--- src/rtl/quad_step_decoder_pkg.sv ---
// Shared types and constants for the quadrature step decoder and its counter.
// Pure declarations: no logic, no latency, no flow control.
package quad_step_decoder_pkg;

  typedef enum logic {
    ST_INIT  = 1'b0,
    ST_TRACK = 1'b1
  } dec_state_t;

  // Quadrature states named {A,B}; forward order is Q00 -> Q10 -> Q11 -> Q01 -> Q00.
  localparam logic [1:0] Q00 = 2'b00;
  localparam logic [1:0] Q10 = 2'b10;
  localparam logic [1:0] Q11 = 2'b11;
  localparam logic [1:0] Q01 = 2'b01;

  localparam int RES_EDGE  = 4;
  localparam int RES_CYCLE = 1;

  localparam int DEFAULT_M = 4;

  function automatic logic [1:0] q_fwd(input logic [1:0] q);
    case (q)
      Q00:     return Q10;
      Q10:     return Q11;
      Q11:     return Q01;
      default: return Q00;
    endcase
  endfunction

endpackage

--- src/rtl/qdec_sync_filter.sv ---
// One-bit synchroniser plus run-length glitch filter for an asynchronous encoder pin.
// Latency SYNC_STAGES+FILT_LEN cycles from pin edge to filtered edge; no backpressure.
module qdec_sync_filter #(
  parameter int SYNC_STAGES = 2,
  parameter int FILT_LEN    = 4
) (
  input  logic clk,
  input  logic clr_n,
  input  logic din,
  output logic dout
);

  localparam int CW = $clog2(FILT_LEN + 1);

  logic [SYNC_STAGES-1:0] sync_q;
  logic [CW-1:0]          run_q;
  logic                   synced;

  assign synced = sync_q[SYNC_STAGES-1];

  always_ff @(posedge clk or negedge clr_n) begin
    if (!clr_n) begin
      sync_q <= '0;
      run_q  <= '0;
      dout   <= 1'b0;
    end else begin
      sync_q <= {sync_q[SYNC_STAGES-2:0], din};
      // The FILT_LEN-th consecutive differing cycle flips the output.
      if (synced == dout) begin
        run_q <= '0;
      end else if (run_q == CW'(FILT_LEN - 1)) begin
        run_q <= '0;
        dout  <= ~dout;
      end else begin
        run_q <= run_q + CW'(1);
      end
    end
  end

endmodule

--- src/rtl/quad_step_decoder.sv ---
// Quadrature a/b/idx to up/down counter controls (ce/up/L/di) with sticky sequence-error flag.
// Latency SYNC_STAGES+FILT_LEN+1 cycles pin to ce/L; all outputs registered, no backpressure.
module quad_step_decoder
  import quad_step_decoder_pkg::*;
#(
  parameter int M           = DEFAULT_M,
  parameter int SYNC_STAGES = 2,
  parameter int FILT_LEN    = 4,
  parameter int RES         = RES_EDGE,
  parameter int LOAD_VAL    = 0,
  parameter int IDX_EN      = 1
) (
  input  logic         clk,
  input  logic         clr_n,
  input  logic         a,
  input  logic         b,
  input  logic         idx,
  input  logic         err_clr,
  output logic         ce,
  output logic         up,
  output logic         L,
  output logic [M-1:0] di,
  output logic         err
);

  localparam int INIT_N = SYNC_STAGES + FILT_LEN;
  localparam int ICW    = $clog2(INIT_N + 1);

  logic             af, bf, idxf;
  logic [1:0]       cur;
  dec_state_t       state_q, state_d;
  logic [ICW-1:0]   init_q, init_d;
  logic [1:0]       prev_q, prev_d;
  logic             idx_q;
  logic             ce_d, up_d, l_d, err_d;
  logic             fwd, rev, bad;

  qdec_sync_filter #(.SYNC_STAGES(SYNC_STAGES), .FILT_LEN(FILT_LEN)) u_filt_a (
    .clk(clk), .clr_n(clr_n), .din(a), .dout(af)
  );
  qdec_sync_filter #(.SYNC_STAGES(SYNC_STAGES), .FILT_LEN(FILT_LEN)) u_filt_b (
    .clk(clk), .clr_n(clr_n), .din(b), .dout(bf)
  );
  qdec_sync_filter #(.SYNC_STAGES(SYNC_STAGES), .FILT_LEN(FILT_LEN)) u_filt_idx (
    .clk(clk), .clr_n(clr_n), .din(idx), .dout(idxf)
  );

  assign cur = {af, bf};
  assign di  = M'(LOAD_VAL);

  always_comb begin
    state_d = state_q;
    init_d  = init_q;
    prev_d  = prev_q;
    ce_d    = 1'b0;
    up_d    = up;
    l_d     = 1'b0;
    err_d   = err;
    fwd     = 1'b0;
    rev     = 1'b0;
    bad     = 1'b0;
    case (state_q)
      ST_INIT: begin
        // One cycle beyond the pipeline depth so prev sees the settled filter outputs.
        if (init_q == ICW'(INIT_N)) begin
          state_d = ST_TRACK;
          prev_d  = cur;
        end else begin
          init_d = init_q + ICW'(1);
        end
      end
      ST_TRACK: begin
        prev_d = cur;
        fwd    = (cur == q_fwd(prev_q));
        rev    = (prev_q == q_fwd(cur));
        bad    = (cur != prev_q) && !fwd && !rev;
        if (RES == RES_EDGE) ce_d = fwd || rev;
        else                 ce_d = (fwd && cur == Q00) || (rev && prev_q == Q00);
        if (ce_d) up_d = fwd;
        l_d = (IDX_EN != 0) && idxf && !idx_q;
      end
      default: state_d = ST_INIT;
    endcase
    if (err_clr) err_d = 1'b0;
    if (bad)     err_d = 1'b1;
  end

  always_ff @(posedge clk or negedge clr_n) begin
    if (!clr_n) begin
      state_q <= ST_INIT;
      init_q  <= '0;
      prev_q  <= Q00;
      idx_q   <= 1'b0;
      ce      <= 1'b0;
      up      <= 1'b1;
      L       <= 1'b0;
      err     <= 1'b0;
    end else begin
      state_q <= state_d;
      init_q  <= init_d;
      prev_q  <= prev_d;
      idx_q   <= idxf;
      ce      <= ce_d;
      up      <= up_d;
      L       <= l_d;
      err     <= err_d;
    end
  end

endmodule

--- config.mk ---
export PLATFORM = asap7
export DESIGN_NAME = quad_step_decoder
export DESIGN_NICKNAME = d
export VERILOG_FILES = /design/src/rtl/quad_step_decoder_pkg.sv /design/src/rtl/qdec_sync_filter.sv /design/src/rtl/quad_step_decoder.sv
export SDC_FILE = /design/constraint.sdc
export NUM_CORES = 1
export LEC_CHECK = 0
export ABC_AREA = 1
export BUFFER_PORTS_ARGS = -buffer_cell BUFx3_ASAP7_75t_R
export CELL_PAD_IN_SITES_DETAIL_PLACEMENT = 0
export CELL_PAD_IN_SITES_GLOBAL_PLACEMENT = 1
export CORE_ASPECT_RATIO = 1.5
export CORE_MARGIN = 1.5
export CORE_UTILIZATION = 30
export CORNER = WC
export DETAILED_ROUTE_END_ITERATION = 8
export PLACE_DENSITY = 0.6
export SKIP_CTS_REPAIR_TIMING = 1
export SLEW_MARGIN = 30
export SYNTH_ARGS = -nofsm -noshare
export SYNTH_HDL_FRONTEND = slang
export SYNTH_SLANG_ARGS = --single-unit
--- constraint.sdc ---
# times in ps, capacitances in fF
create_clock -name clk -period 720 [get_ports clk]
set_clock_uncertainty 15 [all_clocks]
set_input_delay 36 -clock clk [delete_from_list [all_inputs] [get_ports clk]]
set_output_delay 36 -clock clk [all_outputs]
set_load 0.5 [all_outputs]
==> results_dict.tcl, run 1 <==
set metrics [dict create \
    status "completed" \
    dr.pass1.iters 2 \
    cp_max_fo 7 \
    p_sw_mw 0.04314 \
    seq_power_share_pct 43.0 \
    finalCritPeriodShare_pct 45.59 \
    swShare_pct 34.10 \
    finalSetupTns_ps 0 \
    core_area_sq_um 61.24 \
    ir_drop_mv 0.8862 \
    slew_viol_final 0 \
    wl_per_cell_um 1.109 \
    htree_levels 2 \
    leakage_nw 198.4 \
    finalSetupViolCount 0 \
    initial_core_util_pct 31.36 \
    fin_cells 247 \
    p_per_area_nw_per_um2 5131 \
    numCtsBuffers 5 \
    power_frac_clock_pct 17.2 \
    post-route-util_pct 40.26 \
    min_period_ps 328.2 \
    reg2reg_depth 3 \
    grt_setup_unrepaired "false" \
    cts_root_buf "BUFx2" \
    cp-start-kind "register" \
    drive_gt1_share_pct 29.94 \
    synth_area_sq_um 19.20 \
    detail-route-antenna-nets 0 \
    grt_pass1_vias 1007 \
    ys_warn_count 1 \
    critPathKind "reg -> reg" \
    worstMarginPinSlew_ps 193.6 \
    drcViolationCount 0 \
    gp_congestion 0.4980 \
    drtIter0Drc 15 \
    synthCells 119 \
    vias 1101 \
    r2r-start "state_q" \
    fp.dieH_um 12.80 \
    antenna_cells 0 \
    ys_seq_area_share_pct 57.25 \
    path_clk_slew_ps 40 \
    ys_seq_elements 29 \
    dieArea_sq_um 122.0 \
    r2r_setup_slack_ps 392 \
    clk_latency_ps 72 \
    crit_required_ps 750 \
    cp.arrival_ps 358 \
    whs_ps 10.80 \
    cts_tree "done" \
    clockBufferDepth 2 \
    place_hpwl_um 201.4 \
    overflow 0 \
    vias_per_cell 4.457 \
    fp-row-count 35 \
    slew_headroom_pct 39.49 \
    avgSynthCellArea_sq_um 0.1614 \
    ios 14 \
    clock-sinks 29 \
    power_frac_comb_pct 39.8 \
    hold_viol 0 \
    wirelength_um 274 \
    die_w_um 9.532 \
    fmax_ghz 3.047 \
    grt_start_max_net_pins 30 \
    io_buffer_count 9 \
    track_usage_pct 3.007 \
    r2r-end "init_q[2]" \
    drv_cap 0 \
    grt_pass1_wl_um 454 \
    p_int_mw 0.08317 \
    nets 183 \
    hp-class "in -> async" \
    syn_to_final_growth_pct 28.40 \
    cp-end-kind "register" \
    power.total_mw 0.1265 \
    dp_cells 223 \
    yosysUniqueCellTypes 21 \
]
==> final cells by class <==
type | count | area, sq um
fill | 330 | 36.58
multi-input combinational | 60 | 6.561
tap | 70 | 2.041
tie | 33 | 1.443
clock buffer | 7 | 0.6124
inverter | 22 | 0.9769
timing repair buffer | 26 | 2.027
sequential | 29 | 10.99
==> cell families (layout without fill, tap and decap cells) <==
kind of cell | after synthesis | in the layout | share of synthesized area [%]
AO/OA/AOI/OAI | 12 | 12 | 7.441
XOR/XNOR | 9 | 9 | 7.593
buffers and inverters | 28 | 55 | 8.125
flip-flops | 29 | 29 | 57.25
other | 2 | 33 | 0.4556
AND/OR/NAND/NOR | 39 | 39 | 19.13
==> how the worst max path moves through the flow <==
stage | startpoint | to | slack [ps]
detailed placement | state_q | init_q[2] | 397
floorplan | prev_q[0] | up | 441
global placement | state_q | init_q[2] | 405
global route | state_q | init_q[2] | 380
CTS | state_q | init_q[2] | 391
finish | state_q | init_q[2] | 392
==> metrics by stage <==
step	setup slack, ps	instance area (sq um)
finish	391.8	24.65
global route	380.1	24.65
CTS	390.6	23.42
detailed placement	396.7	22.80
global placement	404.6	22.80
floorplan	441.2	20.56
==> cells in the final DEF, fill, tap and decap left out, drive strengths merged <==
cell type  instances
BUF               33
DFFASRHQN         29
TIEHI             29
INV               22
NAND2             12
NOR2              11
AND3               8
AND2               7
XOR2               6
OAI21              6
TIELO              4
AO21               3
XNOR2              3
OA21               1
NOR3               1
OA31               1
OAI22              1
==> critical path, cell delays in order, from the launching register on <==
cell	delay, ps
DFFASRHQNx1	145
NAND2x1	61
NOR2x1	29
XOR2x2	52
==> per-layer routing <==
metal | wire, um | global-route usage, % | share of wire (%)
M3 | 152 | 6.073 | 55
M4 | 15 | 1.462 | 5.5
M7 | 0 | 0 | 0
M6 | 0 | 0 | 0
M2 | 97 | 5.690 | 35
M5 | 9 | 1.525 | 3.3
==> state kept, by name, indices dropped and copies added (netlist names), 2 cells and up <==
signal and cells:
u_filt_idx.run_q 3, init_q 3, u_filt_a.run_q 3, u_filt_idx.sync_q 2, u_filt_b.run_q 3, prev_q 2
u_filt_a.sync_q 2, u_filt_b.sync_q 2
==> power groups by stage <==
stage	Clock, mW	Sequential, mW	Combinational [mW]
CTS	0.0225	0.0545	0.0488
global placement	0	0.0551	0.0482
finish	0.0218	0.0544	0.0504
detailed placement	0	0.0555	0.0486
floorplan	0	0.0534	0.0439
global route	0.0236	0.0553	0.0538
==> cells in the mapped netlist <==
cell type	n	area [sq um]
DFFASRHQNx1	29	10.99
TIELOx1	1	0.04374
OAI21x1	6	0.6998
BUFx6f	2	0.2916
INVx1	21	0.9185
XNOR2x1	1	0.1750
TIEHIx1	1	0.04374
INVx2	1	0.05832
NAND2x2	1	0.1458
OA21x2	1	0.1021
BUFx2	4	0.2916
XOR2x2	6	0.9623
OAI22x1	1	0.1458
NOR2x1	11	0.9623
OA31x2	1	0.2187
NOR3x2	1	0.2916
AND2x2	7	0.6124
AND3x1	8	0.6998
AO21x1	3	0.2624
XNOR2x2	2	0.3208
NAND2x1	11	0.9623
No activity file was read; power rests on OpenSTA's default activity.
==> run 2: changes to the inputs <==
--- a/config.mk
+++ b/config.mk
@@ -14,7 +14,7 @@
 export CORE_UTILIZATION = 30
 export CORNER = WC
 export DETAILED_ROUTE_END_ITERATION = 8
-export PLACE_DENSITY = 0.6
+export PLACE_DENSITY = 0.62
 export SKIP_CTS_REPAIR_TIMING = 1
 export SLEW_MARGIN = 30
 export SYNTH_ARGS = -nofsm -noshare
==> constraint.sdc (replaced) <==
# times in ps, capacitances in fF
create_clock -name clk -period 260 [get_ports clk]
set_clock_uncertainty 15 [all_clocks]
set_input_delay 13 -clock clk [delete_from_list [all_inputs] [get_ports clk]]
set_output_delay 13 -clock clk [all_outputs]
set_load 0.5 [all_outputs]
==> results_dict.tcl, run 2 (synthesized netlist as in run 1, its figures left out) <==
set metrics [dict create \
    drtIter0Drc 20 \
    grt_start_max_net_pins 27 \
    worstPathCellList "XNOR2x1 > NOR2x1 > NAND2x1 > NAND2x2" \
    p_int_mw 0.2451 \
    fill_cells 335 \
    overflow 0 \
    final_common_cell "BUFx2" \
    ir_drop_mv 3.398 \
    swShare_pct 34.78 \
    numCtsBuffers 5 \
    finalSetupTns_ps -221.1 \
    core_area_sq_um 61.24 \
    crit_slowest_cell "DFFASRHQNx1" \
    grt_setup_unrepaired "true" \
    track_usage_pct 3.350 \
    grt_pass1_wl_um 504 \
    setup_slack_ps -27.48 \
    vias 1123 \
    wirelength_um 301 \
    cp-start-kind "register" \
    nets 207 \
    path_delay_family "flip-flops" \
    dp_cells 239 \
    power_frac_comb_pct 43.9 \
    cts_root_buf "BUFx2" \
    path_buf_inv 0 \
    cts_tree "done" \
    min_period_ps 287.5 \
    hp-class "in -> reg" \
    slew_headroom_pct 47.18 \
    gp_congestion 0.4885 \
    hold_viol 0 \
    place_hpwl_um 227.3 \
    placed_cell_area_sq_um 24.12 \
    whs_ps 13.28 \
    cp_slowest_stage_delay_ps 131 \
    final_cell_mix "BUFx2, DFFASRHQNx1, TIEHIx1" \
    cp-end-kind "register" \
    finalSetupViolCount 12 \
    fin_cells 272 \
    fin_area_sq_um 26.80 \
    violations "negative setup slack" \
    drcViolationCount 0 \
    drv_cap 0 \
    seq_power_share_pct 38.8 \
    worstMarginPinSlew_ps 169.0 \
    die_w_um 9.532 \
    status "finished with violations" \
    clk_latency_ps 75 \
    clock-sinks 29 \
    p_per_area_nw_per_um2 14030 \
    io_buffer_count 9 \
    p_sw_mw 0.1308 \
    fmax_ghz 3.479 \
    ios 14 \
    cp.arrival_ps 328 \
    fp.dieH_um 12.80 \
    grt_pass1_vias 1099 \
    slew_viol_final 0 \
    finalCritPeriodShare_pct 110.6 \
    critPathKind "reg -> reg" \
    drive_gt1_share_pct 41.58 \
    clockBufferDepth 2 \
    htree_levels 2 \
    post-route-util_pct 43.76 \
    cp_max_fo 5 \
    dr.pass1.iters 3 \
    wl_per_cell_um 1.107 \
    vias_per_cell 4.129 \
    initial_core_util_pct 31.36 \
    dieArea_sq_um 122.0 \
    antenna_cells 0 \
    power_frac_clock_pct 17.3 \
    leakage_nw 243.0 \
    crit_required_ps 300 \
    syn_to_final_growth_pct 39.56 \
    path_clk_slew_ps 47 \
    detail-route-antenna-nets 0 \
    fp-row-count 35 \
]
[run 2: cell types whose count changed in the layout (fill, tap and decap cells not counted), sizes merged]
cell and delta:
BUF +24, INV +1
[run 2: worst min-delay path, cell delays in order]
cell and delay, ps:
BUFx2 19, BUFx2 23, BUFx2 23, BUFx3 21
BUFx2 24, OAI22x1 11
[run 2: power groups by stage]
stage          sequential (mW)  combinational (mW)  clock, mW
3_5_place_dp             0.149               0.156          0
6_report                 0.146               0.165     0.0650
4_1_cts                  0.146               0.157     0.0666
5_1_grt                  0.148               0.175     0.0710
3_3_place_gp             0.148               0.153          0
2_1_floorplan            0.148               0.122          0
[run 2: worst paths after layout]
kind / slack, ps / depth (start not counted) / end / start
max: -27 / 4 / up / prev_q[0]
min: 13 / 6 / err / err_clr
max reg2reg: -27 / 4 / up / prev_q[0]
min reg2reg: 48 / 1 / u_filt_a.sync_q[1] / u_filt_a.sync_q[0]
max in group asynchronous: 108 / 5 / up / clr_n
min in group asynchronous: 25 / 6 / err / clr_n
[run 2: area by class of cell]
| cell class | count | area, sq um | area share (%) |
|---|---|---|---|
| tie cells | 33 | 1.443 | 5.386 |
| clock inverters | 1 | 0.07290 | 0.2720 |
| flip-flops and latches | 29 | 10.99 | 41.02 |
| well taps | 70 | 2.041 | 7.617 |
| clock buffers | 7 | 0.6124 | 2.285 |
| inverters | 22 | 1.050 | 3.917 |
| multi-input cells | 60 | 6.692 | 24.97 |
| repair buffers | 50 | 3.893 | 14.53 |
[run 2: layer usage]
| metal | vias to the layer above | GRT usage (%) | routed length, um |
|---|---|---|---|
| M1 | 477 | - | - |
| M2 | 601 | 5.990 | 100 |
| M3 | 32 | 7.348 | 172 |
| M4 | 13 | 1.564 | 19 |
| M5 | 0 | 1.355 | 10 |
| M6 | 0 | 0 | 0 |
| M7 | - | 0 | 0 |
[run 2: stage by stage]
step	setup WS, ps	total power, mW
floorplan	-17.00	0.2700
global placement	-23.10	0.3007
detailed placement	-28.40	0.3049
CTS	-28.21	0.3694
global route	-36.60	0.3944
finish	-27.48	0.3761
==> run 3: changes to the inputs <==
--- a/config.mk
+++ b/config.mk
@@ -6,7 +6,7 @@
 export NUM_CORES = 1
 export LEC_CHECK = 0
 export ABC_AREA = 1
-export BUFFER_PORTS_ARGS = -buffer_cell BUFx3_ASAP7_75t_R
+export BUFFER_PORTS_ARGS = -buffer_cell BUFx2_ASAP7_75t_R
 export CELL_PAD_IN_SITES_DETAIL_PLACEMENT = 0
 export CELL_PAD_IN_SITES_GLOBAL_PLACEMENT = 1
 export CORE_ASPECT_RATIO = 1.5
@@ -20,3 +20,4 @@
 export SYNTH_ARGS = -nofsm -noshare
 export SYNTH_HDL_FRONTEND = slang
 export SYNTH_SLANG_ARGS = --single-unit
+export TNS_END_PERCENT = 10
==> results_dict.tcl, run 3 (synthesized netlist as in run 1, its figures left out) <==
set metrics [dict create \
    ir_drop_mv 2.528 \
    overflow 0 \
    hp-class "in -> async" \
    grt_setup_unrepaired "true" \
    finalSetupViolCount 14 \
    die_w_um 9.532 \
    drtIter0Drc 30 \
    top_layer "M5" \
    leakage_nw 230.2 \
    drcViolationCount 0 \
    p_int_mw 0.2408 \
    dieArea_sq_um 122.0 \
    m4WireLength_um 14 \
    cp.arrival_ps 331 \
    ios 14 \
    io_buffer_count 9 \
    drive_gt1_share_pct 38.38 \
    vias 1158 \
    wl_m3_um 159 \
    path_clk_slew_ps 49 \
    final_common_cell "BUFx2" \
    syn_to_final_growth_pct 36.83 \
    p_per_area_nw_per_um2 14070 \
    grt_pass1_vias 1127 \
    wl_per_cell_um 1.063 \
    track_usage_pct 3.154 \
    fp.dieH_um 12.80 \
    detail-route-antenna-nets 0 \
    htree_levels 2 \
    path_buf_inv 0 \
    initial_core_util_pct 31.36 \
    seq_power_share_pct 40.0 \
    finalCritPeriodShare_pct 114.6 \
    numCtsBuffers 5 \
    swShare_pct 34.78 \
    wl_m2_um 103 \
    vias_per_cell 4.321 \
    grt_start_max_net_pins 18 \
    worstPathCellList "XNOR2x1 > NOR2x1 > NAND2x1 > NAND2x2" \
    gp_congestion 0.4821 \
    path_delay_family "flip-flops" \
    fp-row-count 35 \
    clk_latency_ps 76 \
    wirelength_um 285 \
    worstMarginPinSlew_ps 107.2 \
    nets 203 \
    drv_cap 0 \
    final_cell_mix "BUFx2, DFFASRHQNx1, TIEHIx1" \
    clockBufferDepth 2 \
    cts_root_buf "BUFx2" \
    whs_ps 4.551 \
    slew_headroom_pct 66.51 \
    min_period_ps 297.9 \
    cts_tree "done" \
    hold_viol 0 \
    slew_viol_final 0 \
    violations "negative setup slack" \
    power_frac_comb_pct 41.8 \
    cp_slowest_stage_delay_ps 134 \
    power_frac_clock_pct 18.3 \
    status "finished with violations" \
    critPathKind "reg -> reg" \
    antenna_cells 0 \
    core_area_sq_um 61.24 \
    fill_cells 327 \
    place_hpwl_um 222.1 \
    cp_max_fo 6 \
    cp-end-kind "register" \
    cp-start-kind "register" \
    seqCellArea_sq_um 10.99 \
    crit_required_ps 293 \
    p_sw_mw 0.1285 \
    dr.pass1.iters 4 \
    pre_cts_ws_ps -34.60 \
    setup_slack_ps -37.93 \
    fmax_ghz 3.357 \
    clock-sinks 29 \
    multi_input_area_sq_um 6.619 \
    crit_slowest_cell "DFFASRHQNx1" \
    grt_pass1_wl_um 488 \
]
[run 3: cell count changes in the layout (fill, tap and decap cells not counted), moves of 2 or more]
cell and delta:
INVx2 -2, BUFx2 +3, INVx1 +2, BUFx3 -7
[run 3: metrics by stage]
stage / std cells / instance area [sq um] / TNS, ps / util, % / total power, mW
detailed placement: 239 / 23.87 / -276.5 / 38.98 / 0.2993
global route: 268 / 26.27 / -437.1 / 42.90 / 0.3856
global placement: 239 / 23.87 / -222.8 / 38.98 / 0.2959
floorplan: 150 / 20.56 / -55.06 / - / 0.2700
CTS: 247 / 24.58 / -348.4 / 40.14 / 0.3660
finish: 268 / 26.27 / -304.0 / 42.90 / 0.3696
[run 3: cell type report]
type	instances	share of cell area (%)
Inverter	22	3.940
Sequential cell	29	41.84
Clock buffer	6	2.164
Timing Repair Buffer	46	13.04
Tie cell	33	5.494
Clock inverter	2	0.5549
Tap cell	70	7.769
Multi-Input combinational cell	60	25.19
[run 3: power groups by stage]
stage / Sequential (mW) / Combinational (mW) / Clock (mW)
after floorplan: 0.148 / 0.122 / 0
after global placement: 0.150 / 0.146 / 0
after detailed placement: 0.151 / 0.149 / 0
after CTS: 0.148 / 0.149 / 0.0690
after global routing: 0.150 / 0.164 / 0.0722
final: 0.148 / 0.154 / 0.0676
[run 3: worst paths after layout]
kind / from / end / slack [ps] / depth (start not counted)
worst max-delay path: u_filt_a.dout / up / -38 / 4
worst min-delay path: clr_n / u_filt_b.run_q[2] / 5 / 5
worst max register to register: u_filt_a.dout / up / -38 / 4
worst min register to register: u_filt_a.sync_q[0] / u_filt_a.sync_q[1] / 44 / 1
max in group asynchronous: clr_n / up / 136 / 5
min in group clk: err_clr / err / 15 / 6
[run 3: worst register-to-register path: stages, from the launching register on]
cell and delay [ps]:
DFFASRHQNx1 134, XNOR2x1 57, NOR2x1 25, NAND2x1 22, NAND2x2 17
[run 3: per-layer routing]
layer / track usage [%] / up-vias
M3: 6.773 / 36
M2: 5.547 / 639
M4: 1.700 / 14
M6: 0 / 0
M5: 1.355 / 0
M7: 0 / -
M1: - / 469
